$ cat config.mk
export PLATFORM = ihp-sg13g2
export DESIGN_NAME = spike_rate_monitor
export DESIGN_NICKNAME = d
export VERILOG_FILES = /design/src/rtl/spike_rate_monitor.sv
export SDC_FILE = /design/constraint.sdc
export NUM_CORES = 1
export LEC_CHECK = 0
export BUFFER_PORTS_ARGS = -buffer_cell sg13g2_buf_2
export CORE_ASPECT_RATIO = 0.8
export CORE_MARGIN = 20
export CORE_UTILIZATION = 60
export DETAILED_ROUTE_END_ITERATION = 7
export GPL_TIMING_DRIVEN = 0
export PLACE_DENSITY = 0.88
export SETUP_SLACK_MARGIN = 0.15
export SYNTH_ARGS = -nofsm -noshare
export SYNTH_HDL_FRONTEND = slang
export SYNTH_SLANG_ARGS = --single-unit
$ cat constraint.sdc
create_clock -name clk -period 3.84 [get_ports clk]
set_input_delay 0.192 -clock clk [delete_from_list [all_inputs] [get_ports clk]]
set_output_delay 0.192 -clock clk [all_outputs]
set_load 0.005 [all_outputs]
$ cat src/rtl/spike_rate_monitor.sv
// Spike rate monitor: counts spike_in rising edges over fixed windows with a
// valid/ready result handoff, and measures the interval between recent edges.
module spike_rate_monitor #(
    parameter logic [23:0] WINDOW = 24'd10_000_000
) (
    input  logic        clk,
    input  logic        reset,
    input  logic        spike_in,
    input  logic        enable,
    input  logic        ready,
    output logic [7:0]  count_out,
    output logic        valid,
    output logic        overrun,
    output logic [15:0] isi_out
);

    localparam int unsigned T_W   = 24;
    localparam int unsigned CNT_W = 8;
    localparam int unsigned ISI_W = 16;

    localparam logic [T_W-1:0]   T_LAST  = WINDOW - T_W'(1);
    localparam logic [CNT_W-1:0] CNT_MAX = '1;
    localparam logic [ISI_W-1:0] ISI_MAX = '1;

    typedef enum logic {
        IDLE  = 1'b0,
        COUNT = 1'b1
    } state_e;

    state_e             state_q, state_d;
    logic [T_W-1:0]     t_q, t_d;
    logic [CNT_W-1:0]   acc_q, acc_d;
    logic               prev_q, prev_d;
    logic [ISI_W-1:0]   gap_q, gap_d;
    logic               armed_q, armed_d;
    logic [CNT_W-1:0]   count_q, count_d;
    logic               valid_q, valid_d;
    logic               overrun_q, overrun_d;
    logic [ISI_W-1:0]   isi_q, isi_d;

    logic               edge_c;
    logic               win_end_c;
    logic [CNT_W-1:0]   acc_inc_c;
    logic [CNT_W-1:0]   result_c;
    logic [ISI_W-1:0]   gap_inc_c;

    // Edge detect, saturating increments and window-end decode
    always_comb begin
        edge_c    = spike_in & ~prev_q;
        acc_inc_c = (acc_q == CNT_MAX) ? acc_q : acc_q + CNT_W'(1);
        result_c  = edge_c ? acc_inc_c : acc_q;
        gap_inc_c = (gap_q == ISI_MAX) ? gap_q : gap_q + ISI_W'(1);
        win_end_c = (state_q == COUNT) && enable && (t_q == T_LAST);
    end

    // Window FSM plus result handoff and ISI tracking
    always_comb begin
        state_d   = state_q;
        t_d       = t_q;
        acc_d     = acc_q;
        prev_d    = spike_in;
        gap_d     = gap_inc_c;
        armed_d   = armed_q;
        count_d   = count_q;
        valid_d   = valid_q;
        overrun_d = overrun_q;
        isi_d     = isi_q;

        case (state_q)
            IDLE: begin
                if (enable) begin
                    state_d = COUNT;
                    t_d     = '0;
                    acc_d   = '0;
                end
            end
            COUNT: begin
                if (!enable) begin
                    state_d = IDLE;
                    t_d     = '0;
                    acc_d   = '0;
                end else if (win_end_c) begin
                    t_d   = '0;
                    acc_d = '0;
                end else begin
                    t_d   = t_q + T_W'(1);
                    acc_d = result_c;
                end
            end
            default: begin
                state_d = IDLE;
                t_d     = '0;
                acc_d   = '0;
            end
        endcase

        // A finished window lands only if the slot is free or being drained now
        if (win_end_c) begin
            if (!valid_q || ready) begin
                count_d = result_c;
                valid_d = 1'b1;
            end else begin
                overrun_d = 1'b1;
            end
        end else if (valid_q && ready) begin
            valid_d = 1'b0;
        end

        if (edge_c) begin
            gap_d   = '0;
            armed_d = 1'b1;
            if (armed_q) begin
                isi_d = gap_inc_c;
            end
        end
    end

    always_ff @(posedge clk or posedge reset) begin
        if (reset) begin
            state_q   <= IDLE;
            t_q       <= '0;
            acc_q     <= '0;
            prev_q    <= 1'b0;
            gap_q     <= '0;
            armed_q   <= 1'b0;
            count_q   <= '0;
            valid_q   <= 1'b0;
            overrun_q <= 1'b0;
            isi_q     <= '0;
        end else begin
            state_q   <= state_d;
            t_q       <= t_d;
            acc_q     <= acc_d;
            prev_q    <= prev_d;
            gap_q     <= gap_d;
            armed_q   <= armed_d;
            count_q   <= count_d;
            valid_q   <= valid_d;
            overrun_q <= overrun_d;
            isi_q     <= isi_d;
        end
    end

    assign count_out = count_q;
    assign valid     = valid_q;
    assign overrun   = overrun_q;
    assign isi_out   = isi_q;

endmodule

After elaboration in Yosys (flattened, before gate mapping)
Cells that the tools add are included.
{"block": "classes", "n_mux": 16, "reduce_logical": 10, "addsub": 3, "n_bitwise": 4, "n_eq_ne": 5}
{"op": "$mux 24", "count": 3}
{"op": "$pmux 24 s2", "count": 1}
{"op": "$mux 8", "count": 5}
{"op": "$mux 16", "count": 2}
{"op": "$add 24x1->24 const B", "count": 1}
{"op": "$eq 24x24->1 const B", "count": 1}
{"op": "$add 16x1->16 const B", "count": 1}
{"op": "$eq 16x16->1 const B", "count": 1}
{"op": "$pmux 8 s2", "count": 1}
{"op": "$add 8x1->8 const B", "count": 1}
{"op": "$eq 8x8->1 const B", "count": 1}
{"op": "$reduce_and 2->1", "count": 4}
{"op": "$mux 1", "count": 4}
{"op": "$logic_and 1x1->1", "count": 3}
{"op": "$not 1->1", "count": 3}
{"op": "$ne 2x1->1 const B", "count": 1}
{"op": "$ne 2x2->1 const B", "count": 1}
{"op": "$reduce_bool 2->1", "count": 1}
{"op": "$and 1x1->1", "count": 1}
{"op": "$logic_not 1->1", "count": 1}
{"op": "$logic_or 1x1->1", "count": 1}
{"block": "word_totals", "output_inout_bits": 26, "word_cells": 48, "register_bits": 77, "inputBits": 5}

Longest topological paths before layout
Gate-level depths: netlist (run 1).
{"block": "depth", "ltp_word": 6, "ltp_mapped": 8, "ltp_nobuf": 5}

Worst setup path after synthesis (run 1)
OpenSTA, ideal clock, no wires.
{"block": "synth_path", "path_kind": "reg-to-reg", "from": "register t_q[3]", "to": "register count_q[2], in the netlist count_out[2]", "setup_time_ns": 0.122, "path_buffers": 2, "t_required_ns": 3.718, "synth_period_minus_slack_ns": 1.227, "t_arrival_ns": 1.106, "path_slack_ns": 2.613, "path_stages_with_launch": 8, "cell_sequence": "dfrbpq_1 nand4_1 buf_4 nor4_2 and3_1 and3_1 buf_4 mux2_1"}
{"block": "synth_via", "elab_chain_cells": 3}
{"element": "start: declaration", "line": "31", "text": "logic [T_W-1:0] t_q, t_d;"}
{"element": "start signal: assignment", "line": "132", "text": "t_q <= t_d;"}
{"element": "$eq 24x24->1", "line": "53", "text": "win_end_c = (state_q == COUNT) && enable && (t_q == T_LAST);"}
{"element": "$logic_and 1x1->1", "line": "53"}
{"element": "$reduce_and 2->1 (no source line)"}
{"element": "end signal: assignment", "line": "137", "text": "count_q <= count_d;"}
{"element": "end: declaration", "line": "36", "text": "logic [CNT_W-1:0] count_q, count_d;"}
Every way passes these cells.
A chain may end at the register's enable or synchronous reset.

Final worst setup path (run 1)
{"block": "layout_path", "from": "register t_q[1]", "to": "register t_q[15]"}
{"block": "layout_via", "elab_chain_cells": 5, "word_cells_on_any_way": 6, "classes_between": "1 x add/sub; 1 x eq/ne; 3 x mux; 1 x reduce/logical"}
{"element": "branches (longest 2 deep; another with $add 24x1->24)"}
{"element": "$mux 24 *", "line": "82", "text": "end else if (win_end_c) begin"}
{"element": "$mux 24 *", "line": "78", "text": "if (!enable) begin"}
{"element": "$pmux 24 s2 *", "line": "69", "text": "case (state_q)"}
Every way passes the cells marked *.

==> metrics.txt, run 1 <==
Post-Syn Instances=408; area of the multi-input gates=2938 um^2; largest net degree at the start of global routing=17; first-pass GRT wire length=around 22000 um; syn_area_per_cell=17.24 um^2; failing checks=max-fanout violations; cts repair resizes=0; pre-CTS WS=2.145 ns; Slew @ Worst Pin=0.3547 ns; Initial Util=0.6436; Die X-Extent=around 160 um; core footprint=about 11000 um^2; vias in the first global route=3427; Arrival @ worst endpoint=1.94 ns; maximum vdd drop=just under 3000 uV; hpwl dp=10080 um; setup slack after layout=2.096 ns; Syn Nets=413; # fillers=457; fin crit share=0.4540; Slew HR=0.8585; die area=roughly 22000 um^2; Netlist cell types=30; htree depth=4; TritonCTS buffer count=17; FF+latch area=3772 um^2; Synth Register Bits=77; post-detailed-routing wire length=roughly 14000 um; CP delay by family, top=buffers and inverters; top area cells in the synthesized netlist=dfrbpq_1 54%, nand3_1 5.4%, o21ai_1 4.9%; min Tclk post-route=1.744 ns; grt ovf=0; dominant synthesized flop cell=dfrbpq_1; Fin. Hold Viols=0; CP bufs+invs=6; FMAX=between 500 and 600 MHz; fin nets=499; HP Class=input port to flop; Lkg Pwr=roughly 240 nW; Well Taps=0; Max FO, Critical Path=8; area share of the largest cell type after synthesis=0.5363; clk sink count=77; max-fanout violation count=1; Clock Root Buffer=buf_4; Warnings, synthesis=1; Layout Cells excl Fill=roughly 500; initial antenna violation count=0; critical-path cell list=nand4_1 -> buf_4 -> buf_1 -> nor4_2 -> nand3_1 -> buf_2 -> buf_1 -> buf_2 -> buf_1 -> nand3b_1 -> a22oi_1; later-pin clock latency in the skew report=around 0.34 ns; Clk pin slew, worst setup/hold paths=0.03 ns; placed cells=473; Yosys top cell by area=dfrbpq_1; CTS tree=built; routability cong.=0.4859; Die Y=between 100 and 150 um; routed len/inst=27.45 um; Detail Route Antenna Nets=0; Largest stage delay, worst path=0.23 ns; I/O Buffers=30; 1st-iter DRT viols=roughly 330; Worst path slowest cell=dfrbpq_1; post-synthesis cell area=roughly 7000 um^2; share of post-route cells with drive strength above 1=0.1253; post-synthesis sequential area ratio=0.5363; RSZ-0062 raised after global routing=no; Startpoint Class=flop; CP Data Required Time=4.04 ns; status=finished, violations left; max-cap viol count=0; Setup Crit Path Kind=flop to flop; vias=3454; ant diodes=0; critical path capture point type=flop; Post-CTS Setup Bufs=0; Power Dens Cells=approximately 220 nW/um^2; Max Clock Skew=0.008715 ns; wire length on Metal2=6391 um; Rows=24; dominant cell by count in the synthesized netlist=dfrbpq_1; Remaining DRCs=0; IO Count=31; Final setup violation count=0; clock tree buffer depth=2; final core utilization=0.7321; Avg Vias per Cell=6.978; Area growth, synth to finish=13.75%; setup tns final=0 ns; fin. max-slew vios=0; Critical Path Most Common Cell=buf_1; Metal4 WL=858 um; most frequent cells after synthesis=77 x dfrbpq_1, 42 x nand3_1, 38 x o21ai_1; total track usage=0.08582; routed wire length on Metal3=~6300 um; drt pass-1 iters=4
[power by group]
group / internal (mW) / switching [mW]
clock: 0.316 / 0.207
sequential: 1.13 / 0.0202
combinational: 0.0416 / 0.0607
[kinds of logic after synthesis]
group / synth area share
xor+xnor: 0.02683
compound gates: 0.1217
simple gates: 0.2355
buf+inv: 0.04617
mux: 0.03353
flops: 0.5363
[flip-flops by register name, summed over array words and instances (netlist names), 8 cells and up]
name	cells
count_out	8
gap_q	16
isi_out	16
t_q	24
acc_q	8
[path summary, 6_finish.rpt]
check	from	endpoint	slack, ns	cells past startpoint
setup / recovery	t_q[1]	t_q[15]	2.10	11
hold / removal	ready	valid	0.09	3
setup reg to reg	t_q[1]	t_q[15]	2.10	11
hold reg to reg	isi_out[2]	isi_out[2]	0.29	2
max in group asynchronous	reset	prev_q	3.10	5
min in group asynchronous	reset	t_q[22]	0.28	3
[layout make-up]
class,instances,area share
sequential,77,0.4714
multi-input combinational,286,0.3671
timing repair buffer,67,0.06984
clock buffer,17,0.04898
buffer,24,0.02630
inverter,21,0.01429
clock inverter,3,0.002041
[cells in the final DEF (no fill, tap or decap), types with 16 or more instances in the layout]
cell / instances
dfrbpq_1: 77
buf_1: 51
nand3_1: 42
o21ai_1: 38
buf_2: 34
nand2_1: 33
a21oi_1: 25
inv_1: 24
nor2_1: 21
buf_8: 16
[per-layer routing]
metal | track usage | vias to the layer above | part of all wire
Metal2 | 0.2056 | 1593 | 0.47
Metal5 | 0 | - | 0.0046
Metal4 | 0.007069 | 8 | 0.063
Metal3 | 0.1386 | 171 | 0.46
Metal1 | - | 1682 | -
[worst reg2reg max path, stage by stage (launching register included)]
cell      delay (ns)
dfrbpq_1        0.23
nand4_1         0.12
buf_4           0.11
buf_1           0.16
nor4_2          0.18
nand3_1         0.11
buf_2           0.11
buf_1           0.15
buf_2           0.12
buf_1           0.16
nand3b_1        0.10
a22oi_1         0.07
[per-stage QoR]
| stage | power (mW) | hold WS, ns | instance area, um^2 |
|---|---|---|---|
| 3_3_place_gp | 1.254 | 0.2718 | 7307 |
| 6_report | 1.779 | 0.09229 | 8002 |
| 4_1_cts | 1.784 | 0.07735 | 8002 |
| 3_5_place_dp | 1.262 | 0.2768 | 7561 |
| 2_1_floorplan | 1.221 | 0.2242 | 7034 |
| 5_1_grt | 1.831 | 0.06934 | 8002 |
[timing repair]
action,CTS,global route
hold endpoints to repair,2,0
hold buffers,2,0
setup endpoints to repair,0,0
(Power assumes the default switching activity.)
==> run 2, diff against run 1 <==
- ABC_AREA: unset -> 1
- CORE_UTILIZATION: 60 -> 53
- PLACE_DENSITY: 0.88 -> 0.84
- clock period: 3.84 -> 1.4 ns (I/O delays scaled with it)
==> run 2 against run 1 <==
Compared with the run above: the flow finishes with violations (max-fanout violations, negative setup slack); register-to-register slack got worse by 2.6 ns; via count rose by 6.4%; sequential cell count is the same; synthesized cell count shrank 0.98%; worst setup slack got worse by 2.6 ns; worst hold slack lost 0.026 ns; largest cell class unchanged; largest power group unchanged.
==> metrics.txt, run 2 <==
status=finished, violations left (unchanged); failing checks=max-fanout violations, negative setup slack (was max-fanout violations); Initial Util=0.5574 (was 0.6436); Lkg Pwr=258.1 nW (was 235.4 nW); Synth Register Bits=77 (unchanged); routed wire length on Metal3=6201 um (was 6274 um); HP Class=input port to async pin (was input port to flop); Post-Syn Instances=404 (was 408); max-cap viol count=0 (unchanged); RSZ-0062 raised after global routing=yes (was no); Yosys top cell by area=dfrbpq_1 (unchanged); die area=22840 um^2 (was 22040 um^2); Max Clock Skew=0.005072 ns (was 0.008715 ns); htree depth=4 (unchanged); post-synthesis sequential area ratio=0.5783 (was 0.5363); FF+latch area=3781 um^2 (was 3772 um^2); critical path capture point type=flop (unchanged); largest reg by FF count=t_q (unchanged); post-detailed-routing wire length=15910 um (was 13590 um); max-fanout violation count=1 (unchanged); Sw Pwr=0.8771 mW (was 0.2875 mW); Startpoint Class=flop (unchanged); drt pass-1 iters=4 (unchanged); vias=3675 (was 3454); wire length on Metal2=8056 um (was 6391 um); maximum vdd drop=15970 uV (was 2959 uV); fin. max-slew vios=0 (unchanged); min Tclk post-route=1.856 ns (was 1.744 ns); WHS=0.06632 ns (was 0.09229 ns); Sw Share=0.1730 (was 0.1616); post-synthesis cell area=6523 um^2 (was 7034 um^2); Well Taps=0 (unchanged); core footprint=11700 um^2 (was 10930 um^2); syn_area_per_cell=16.15 um^2 (was 17.24 um^2); Clock power frac=0.314 (was 0.294); Layout Cells excl Fill=600 (was 495); Final setup violation count=66 (was 0); setup slack after layout=-0.4556 ns (was 2.096 ns); fin nets=592 (was 499); setup tns final=-21.99 ns (was 0 ns); dominant synthesized flop cell=dfrbpq_1 (unchanged); most frequent cells after synthesis=77 x dfrbpq_1, 63 x nand2_1, 62 x inv_1 (was 77 x dfrbpq_1, 42 x nand3_1, 38 x o21ai_1); grt ovf=0 (unchanged); largest net degree at the start of global routing=17 (unchanged); Slew HR=0.8204 (was 0.8585); initial antenna violation count=0 (unchanged); clock tree buffer depth=2 (unchanged); total track usage=0.08550 (was 0.08582); Netlist cell types=25 (was 30); # fillers=420 (was 457); number of flip-flops in the largest register=24 (unchanged); Max FO, Critical Path=2 (was 8); later-pin clock latency in the skew report=0.34 ns (about the same); FMAX=538.9 MHz (was 573.5 MHz); sequential power share=0.617 (was 0.649); routability cong.=0.4865 (was 0.4859); most crowded layer after global routing=Metal2 (unchanged); I/O Buffers=30 (unchanged); IO Count=31 (unchanged); Die Y=139.2 um (was 136.8 um); TritonCTS buffer count=17 (unchanged); Syn Nets=409 (was 413); routed len/inst=26.51 um (was 27.45 um); Power Dens Cells=570.4 nW/um^2 (was 222.3 nW/um^2); Placed Area=7034 um^2 (was 7561 um^2); area share of the largest cell type after synthesis=0.5783 (was 0.5363); dominant cell by count in the synthesized netlist=dfrbpq_1 (unchanged); Rows=25 (was 24); 1st-iter DRT viols=368 (was 326); CP Data Required Time=1.60 ns (was 4.04 ns); Slew @ Worst Pin=0.4503 ns (was 0.3547 ns); share of post-route cells with drive strength above 1=0.2983 (was 0.1253); Int Power=4.191 mW (was 1.491 mW); clk sink count=77 (unchanged); Metal2 Usage GRT=0.2231 (was 0.2056); fin area=8885 um^2 (was 8002 um^2); Metal4 WL=1650 um (was 858 um); Die X-Extent=164.0 um (was 161.1 um); hpwl dp=8591 um (was 10080 um); top area cells in the synthesized netlist=dfrbpq_1 58%, nand2_1 7.0%, o21ai_1 5.8% (was dfrbpq_1 54%, nand3_1 5.4%, o21ai_1 4.9%); Comb power frac=0.068 (was 0.058); Fin. Hold Viols=0 (unchanged); most frequent cells in the layout=122 x buf_1, 72 x dfrbpq_1, 46 x inv_1, 46 x buf_2, 42 x o21ai_1 (was 77 x dfrbpq_1, 51 x buf_1, 42 x nand3_1); first-pass GRT wire length=22080 um (was 22070 um); Detail Route Antenna Nets=0 (unchanged); final core utilization=0.7592 (was 0.7321); vias in the first global route=3362 (was 3427); fin crit share=1.325 (was 0.4540); Arrival @ worst endpoint=2.05 ns (was 1.94 ns); Area growth, synth to finish=36.22% (was 13.75%); Clk pin slew, worst setup/hold paths=0.04 ns (was 0.03 ns); Avg Vias per Cell=6.125 (was 6.978); Setup Crit Path Kind=flop to flop (unchanged); Clock Root Buffer=buf_4 (unchanged); Remaining DRCs=0 (unchanged); Global Route Metal3 Usage=0.1275 (was 0.1386); CTS tree=built (unchanged); Total Power=5.068 mW (was 1.779 mW); Metal4 usage=0.001774 (was 0.007069); area of the multi-input gates=2558 um^2 (was 2938 um^2); Warnings, synthesis=1 (unchanged); ant diodes=0 (unchanged); commonest non-fill, non-tap cell in the layout=buf_1 (was dfrbpq_1); placed cells=458 (was 473); pre-CTS WS=-0.6466 ns (was 2.145 ns)
[run 2: cell count changes in the layout (fill, tap and decap cells not counted), sizes merged, moves of 9 or more]
cell and delta:
buf +93, nand3 -26, inv +43, nor2 +32, nand2 +30, nand4 -9
a21o -13
[run 2: power by group through the flow]
| stage | Clock (mW) | Combinational, mW | Sequential, mW |
|---|---|---|---|
| after floorplan | 0 | 0.142 | 3.15 |
| after global placement | 0 | 0.221 | 3.16 |
| after detailed placement | 0 | 0.248 | 3.16 |
| after CTS | 1.59 | 0.280 | 3.12 |
| after global routing | 1.69 | 0.375 | 3.13 |
| final | 1.59 | 0.346 | 3.13 |
[run 2: worst paths after layout]
path	slack, ns	cells past startpoint	to	startpoint
worst max-delay path	-0.46	19	gap_q[14]	gap_q[0]
worst min register to register	0.29	1	overrun	overrun
min in group clk	0.14	4	gap_q[5]	spike_in
worst min-delay path	0.07	3	isi_out[2]	reset
worst max register to register	-0.46	19	gap_q[14]	gap_q[0]
max in group asynchronous	0.58	6	t_q[10]	reset
[run 2: logic make-up (layout without fill, tap and decap cells)]
kind of cell,Yosys count,in the layout,synth area share
buffers and inverters,74,270,0.06648
AOI/OAI and AO/OA,68,68,0.09594
muxes,14,14,0.03894
and+or+nand+nor,168,168,0.2136
xor gates and xnor gates,3,3,0.006676
DFF,77,77,0.5783
[run 2: worst max-delay path, stage by stage, from the launching register on]
cell and delay, ns:
dfrbpq_2 0.19, nand3_1 0.12, nor2_2 0.10, nand2_2 0.06
nor2b_2 0.07, nand2_2 0.06, nor2b_2 0.07, nand2_2 0.07
nor2b_2 0.07, nand2_2 0.06, nor2b_2 0.07, nand2_2 0.07
nor2b_2 0.08, buf_1 0.08, buf_1 0.07, buf_1 0.08
buf_1 0.10, o21ai_1 0.10, buf_1 0.09, nor2_1 0.08
[run 2: cell type report]
type | instances | area share
clock buffer | 29 | 0.05391
clock inverter | 3 | 0.001838
multi-input combinational | 253 | 0.2879
timing repair buffer | 164 | 0.1730
sequential | 77 | 0.4256
inverter | 64 | 0.04554
buffer | 10 | 0.01225
[run 2: layer usage]
layer / vias up / part of all wire
Metal2: 1701 / 0.51
Metal3: 230 / 0.39
Metal5: - / 0
Metal1: 1744 / -
Metal4: 0 / 0.10
[run 2: timing repair]
| item | CTS | global route |
|---|---|---|
| hold buffers | 3 | 1 |
| setup endpoints to repair | 65 | 71 |
| resized for setup | 37 | 77 |
| setup buffers | 76 | 30 |
| endpoints found under the hold margin | 3 | 1 |
| pin swaps | 23 | 31 |
==> run 3, diff against run 2 <==
- CORE_UTILIZATION: 53 -> 51
- PLACE_DENSITY: 0.84 -> 0.81
==> run 3 against run 2 <==
Compared with the run above: the run still ends with max-fanout violations, negative setup slack unresolved; via count increased by 1.2%; first-iteration DRC count shrank 20%; total power rose by 0.63%; clock-buffer cell count unchanged; die area up 2.9%; non-clock buffer count is 17 higher; wire length down 1.9%; sequential cell count is the same; global-route usage is 0.23 points higher.
==> metrics.txt, run 3 (synthesis gave the netlist of run 2 again) <==
Clk pin slew, worst setup/hold paths=0.03 ns (was 0.04 ns); Fin. Hold Viols=0 (unchanged); min-delay src=spike_in; largest reg by FF count=t_q (unchanged); r2r endpoint=isi_out[3] (was gap_q[14]); most frequent cells in the layout=130 x buf_1, 73 x dfrbpq_1, 55 x buf_2 (was 122 x buf_1, 72 x dfrbpq_1, 46 x inv_1, 46 x buf_2, 42 x o21ai_1); CP endpoint=isi_out[3] (was gap_q[14]); HP Class=input port to flop (was input port to async pin); worst r2r path cells=26 (was 19); fin. max-slew vios=0 (unchanged); 1st-iter DRT viols=294 (was 368); number of flip-flops in the largest register=24 (unchanged); htree depth=4 (unchanged); max-fanout violation count=1 (unchanged); vias in the first global route=3599 (was 3362); hpwl dp=8301 um (was 8591 um); clk sink count=77 (unchanged); R2R Path Start=gap_q[0] (unchanged); Lkg Pwr=287.9 nW (was 258.1 nW); core footprint=12410 um^2 (was 11700 um^2); Max FO, Critical Path=2 (unchanged); die area=23490 um^2 (was 22840 um^2); Die X-Extent=166.4 um (was 164.0 um); CTS tree=built (unchanged); I/O Buffers=30 (unchanged); RSZ-0062 raised after global routing=yes (unchanged); TritonCTS buffer count=17 (unchanged); fin nets=609 (was 592); Final setup violation count=66 (unchanged); Die Y=141.2 um (was 139.2 um); first-pass GRT wire length=23080 um (was 22080 um); Initial Util=0.5257 (was 0.5574); failing checks=max-fanout violations, negative setup slack (unchanged); clock tree buffer depth=2 (unchanged); Clock Root Buffer=buf_4 (unchanged); Detail Route Antenna Nets=0 (unchanged); maximum vdd drop=9701 uV (was 15970 uV); critical path capture point type=flop (unchanged); Max Clock Skew=0.006660 ns (was 0.005072 ns); Rows=26 (was 25); Well Taps=0 (unchanged); Area growth, synth to finish=38.19% (was 36.22%); commonest non-fill, non-tap cell in the layout=buf_1 (unchanged); ant diodes=0 (unchanged); final core utilization=0.7265 (was 0.7592); IO Count=31 (unchanged); total track usage=0.08779 (was 0.08550); share of post-route cells with drive strength above 1=0.2934 (was 0.2983); Avg Vias per Cell=6.029 (was 6.125); WHS=0.05461 ns (was 0.06632 ns); largest net degree at the start of global routing=17 (unchanged); Arrival @ worst endpoint=2.40 ns (was 2.05 ns); drt pass-1 iters=5 (was 4); Startpoint Class=flop (unchanged); post-detailed-routing wire length=15600 um (was 15910 um); Worst Setup SP=gap_q[0] (unchanged); setup slack after layout=-0.7751 ns (was -0.4556 ns); routability cong.=0.5117 (was 0.4865); vias=3720 (was 3675); Remaining DRCs=0 (unchanged); max-cap viol count=0 (unchanged); min Tclk post-route=2.175 ns (was 1.856 ns); grt ovf=0 (unchanged); Slew HR=0.8481 (was 0.8204); Setup Crit Path Kind=flop to flop (unchanged); FMAX=459.7 MHz (was 538.9 MHz); Power Dens Cells=565.8 nW/um^2 (was 570.4 nW/um^2); initial antenna violation count=0 (unchanged); routed len/inst=25.28 um (was 26.51 um); internal reg-to-reg setup slack=-0.78 ns (was -0.46 ns); fin crit share=1.554 (was 1.325); later-pin clock latency in the skew report=0.35 ns (was 0.34 ns); Slew @ Worst Pin=0.3808 ns (was 0.4503 ns); CP Data Required Time=1.63 ns (was 1.60 ns); status=finished, violations left (unchanged)
==> run 3: cell count changes in the layout (fill, tap and decap cells not counted), moves of 2 or more <==
cell and delta:
a21oi_1 +2, a21oi_2 -2, buf_1 +8, buf_2 +9, inv_1 +2, inv_4 -2
nand2_1 -3, nand2_2 +3, nor2_1 +8, nor2_2 -8
==> run 3: repair_timing <==
| action | 4_1_cts | 5_1_grt |
|---|---|---|
| hold endpoints to repair | 3 | 0 |
| hold buffers | 3 | 0 |
| pin swaps | 22 | 26 |
| resized for setup | 74 | 42 |
| setup buffers | 105 | 19 |
| setup endpoints to repair | 65 | 72 |
==> run 3: power breakdown <==
group	switching [mW]	internal, mW
Sequential	0.0368	3.09
Combinational	0.212	0.159
Clock	0.635	0.965
==> run 3: area by class of cell <==
type,instances,area (um^2)
Clock buffer,29,479.0
Multi-Input combinational cell,253,2540
Clock inverter,3,16.33
Inverter,64,393.7
Buffer,10,123.4
Fill cell,492,3393
Sequential cell,77,3779
Timing Repair Buffer,181,1682
==> run 3: worst max-delay path, stage by stage (launching register included) <==
cell	delay, ns
dfrbpq_2	0.19
nand3_1	0.11
buf_1	0.10
buf_1	0.07
buf_2	0.08
buf_1	0.06
buf_2	0.07
buf_1	0.06
buf_2	0.07
buf_2	0.08
buf_2	0.07
buf_1	0.06
buf_1	0.07
buf_2	0.08
buf_2	0.08
buf_2	0.07
buf_1	0.07
buf_1	0.07
buf_1	0.06
buf_1	0.06
buf_1	0.08
buf_2	0.09
inv_4	0.03
nor2_2	0.03
o21ai_1	0.11
inv_1	0.08
a21oi_2	0.06
==> run 3: layer usage <==
layer / GRT usage / up-vias / share of wire / routed length (um)
Metal1: - / 1781 / - / -
Metal2: 0.2338 / 1687 / 0.52 / 8119
Metal3: 0.1175 / 252 / 0.37 / 5773
Metal4: 0.01839 / 0 / 0.11 / 1707
Metal5: 0 / - / 0 / 0
==> run 3: worst min path at each step <==
stage	to	slack (ns)	cells past startpoint
global placement	prev_q	0.17	1
CTS	gap_q[5]	0.04	4
global route	gap_q[8]	0.03	4
finish	gap_q[8]	0.05	4
floorplan	prev_q	0.10	0
detailed placement	prev_q	0.17	1
==> run 3: metrics by stage <==
step	setup slack [ns]	cell area [um^2]	total power, mW	setup TNS (ns)	cells
2_1_floorplan	-0.2458	6588	3.295	-5.486	404
5_1_grt	-0.8912	9014	5.243	-30.56	617
3_5_place_dp	-0.6260	7034	3.402	-21.31	458
3_3_place_gp	-0.4965	6860	3.376	-13.10	434
6_report	-0.7751	9014	5.101	-22.56	617
4_1_cts	-0.4689	8700	5.047	-11.48	598
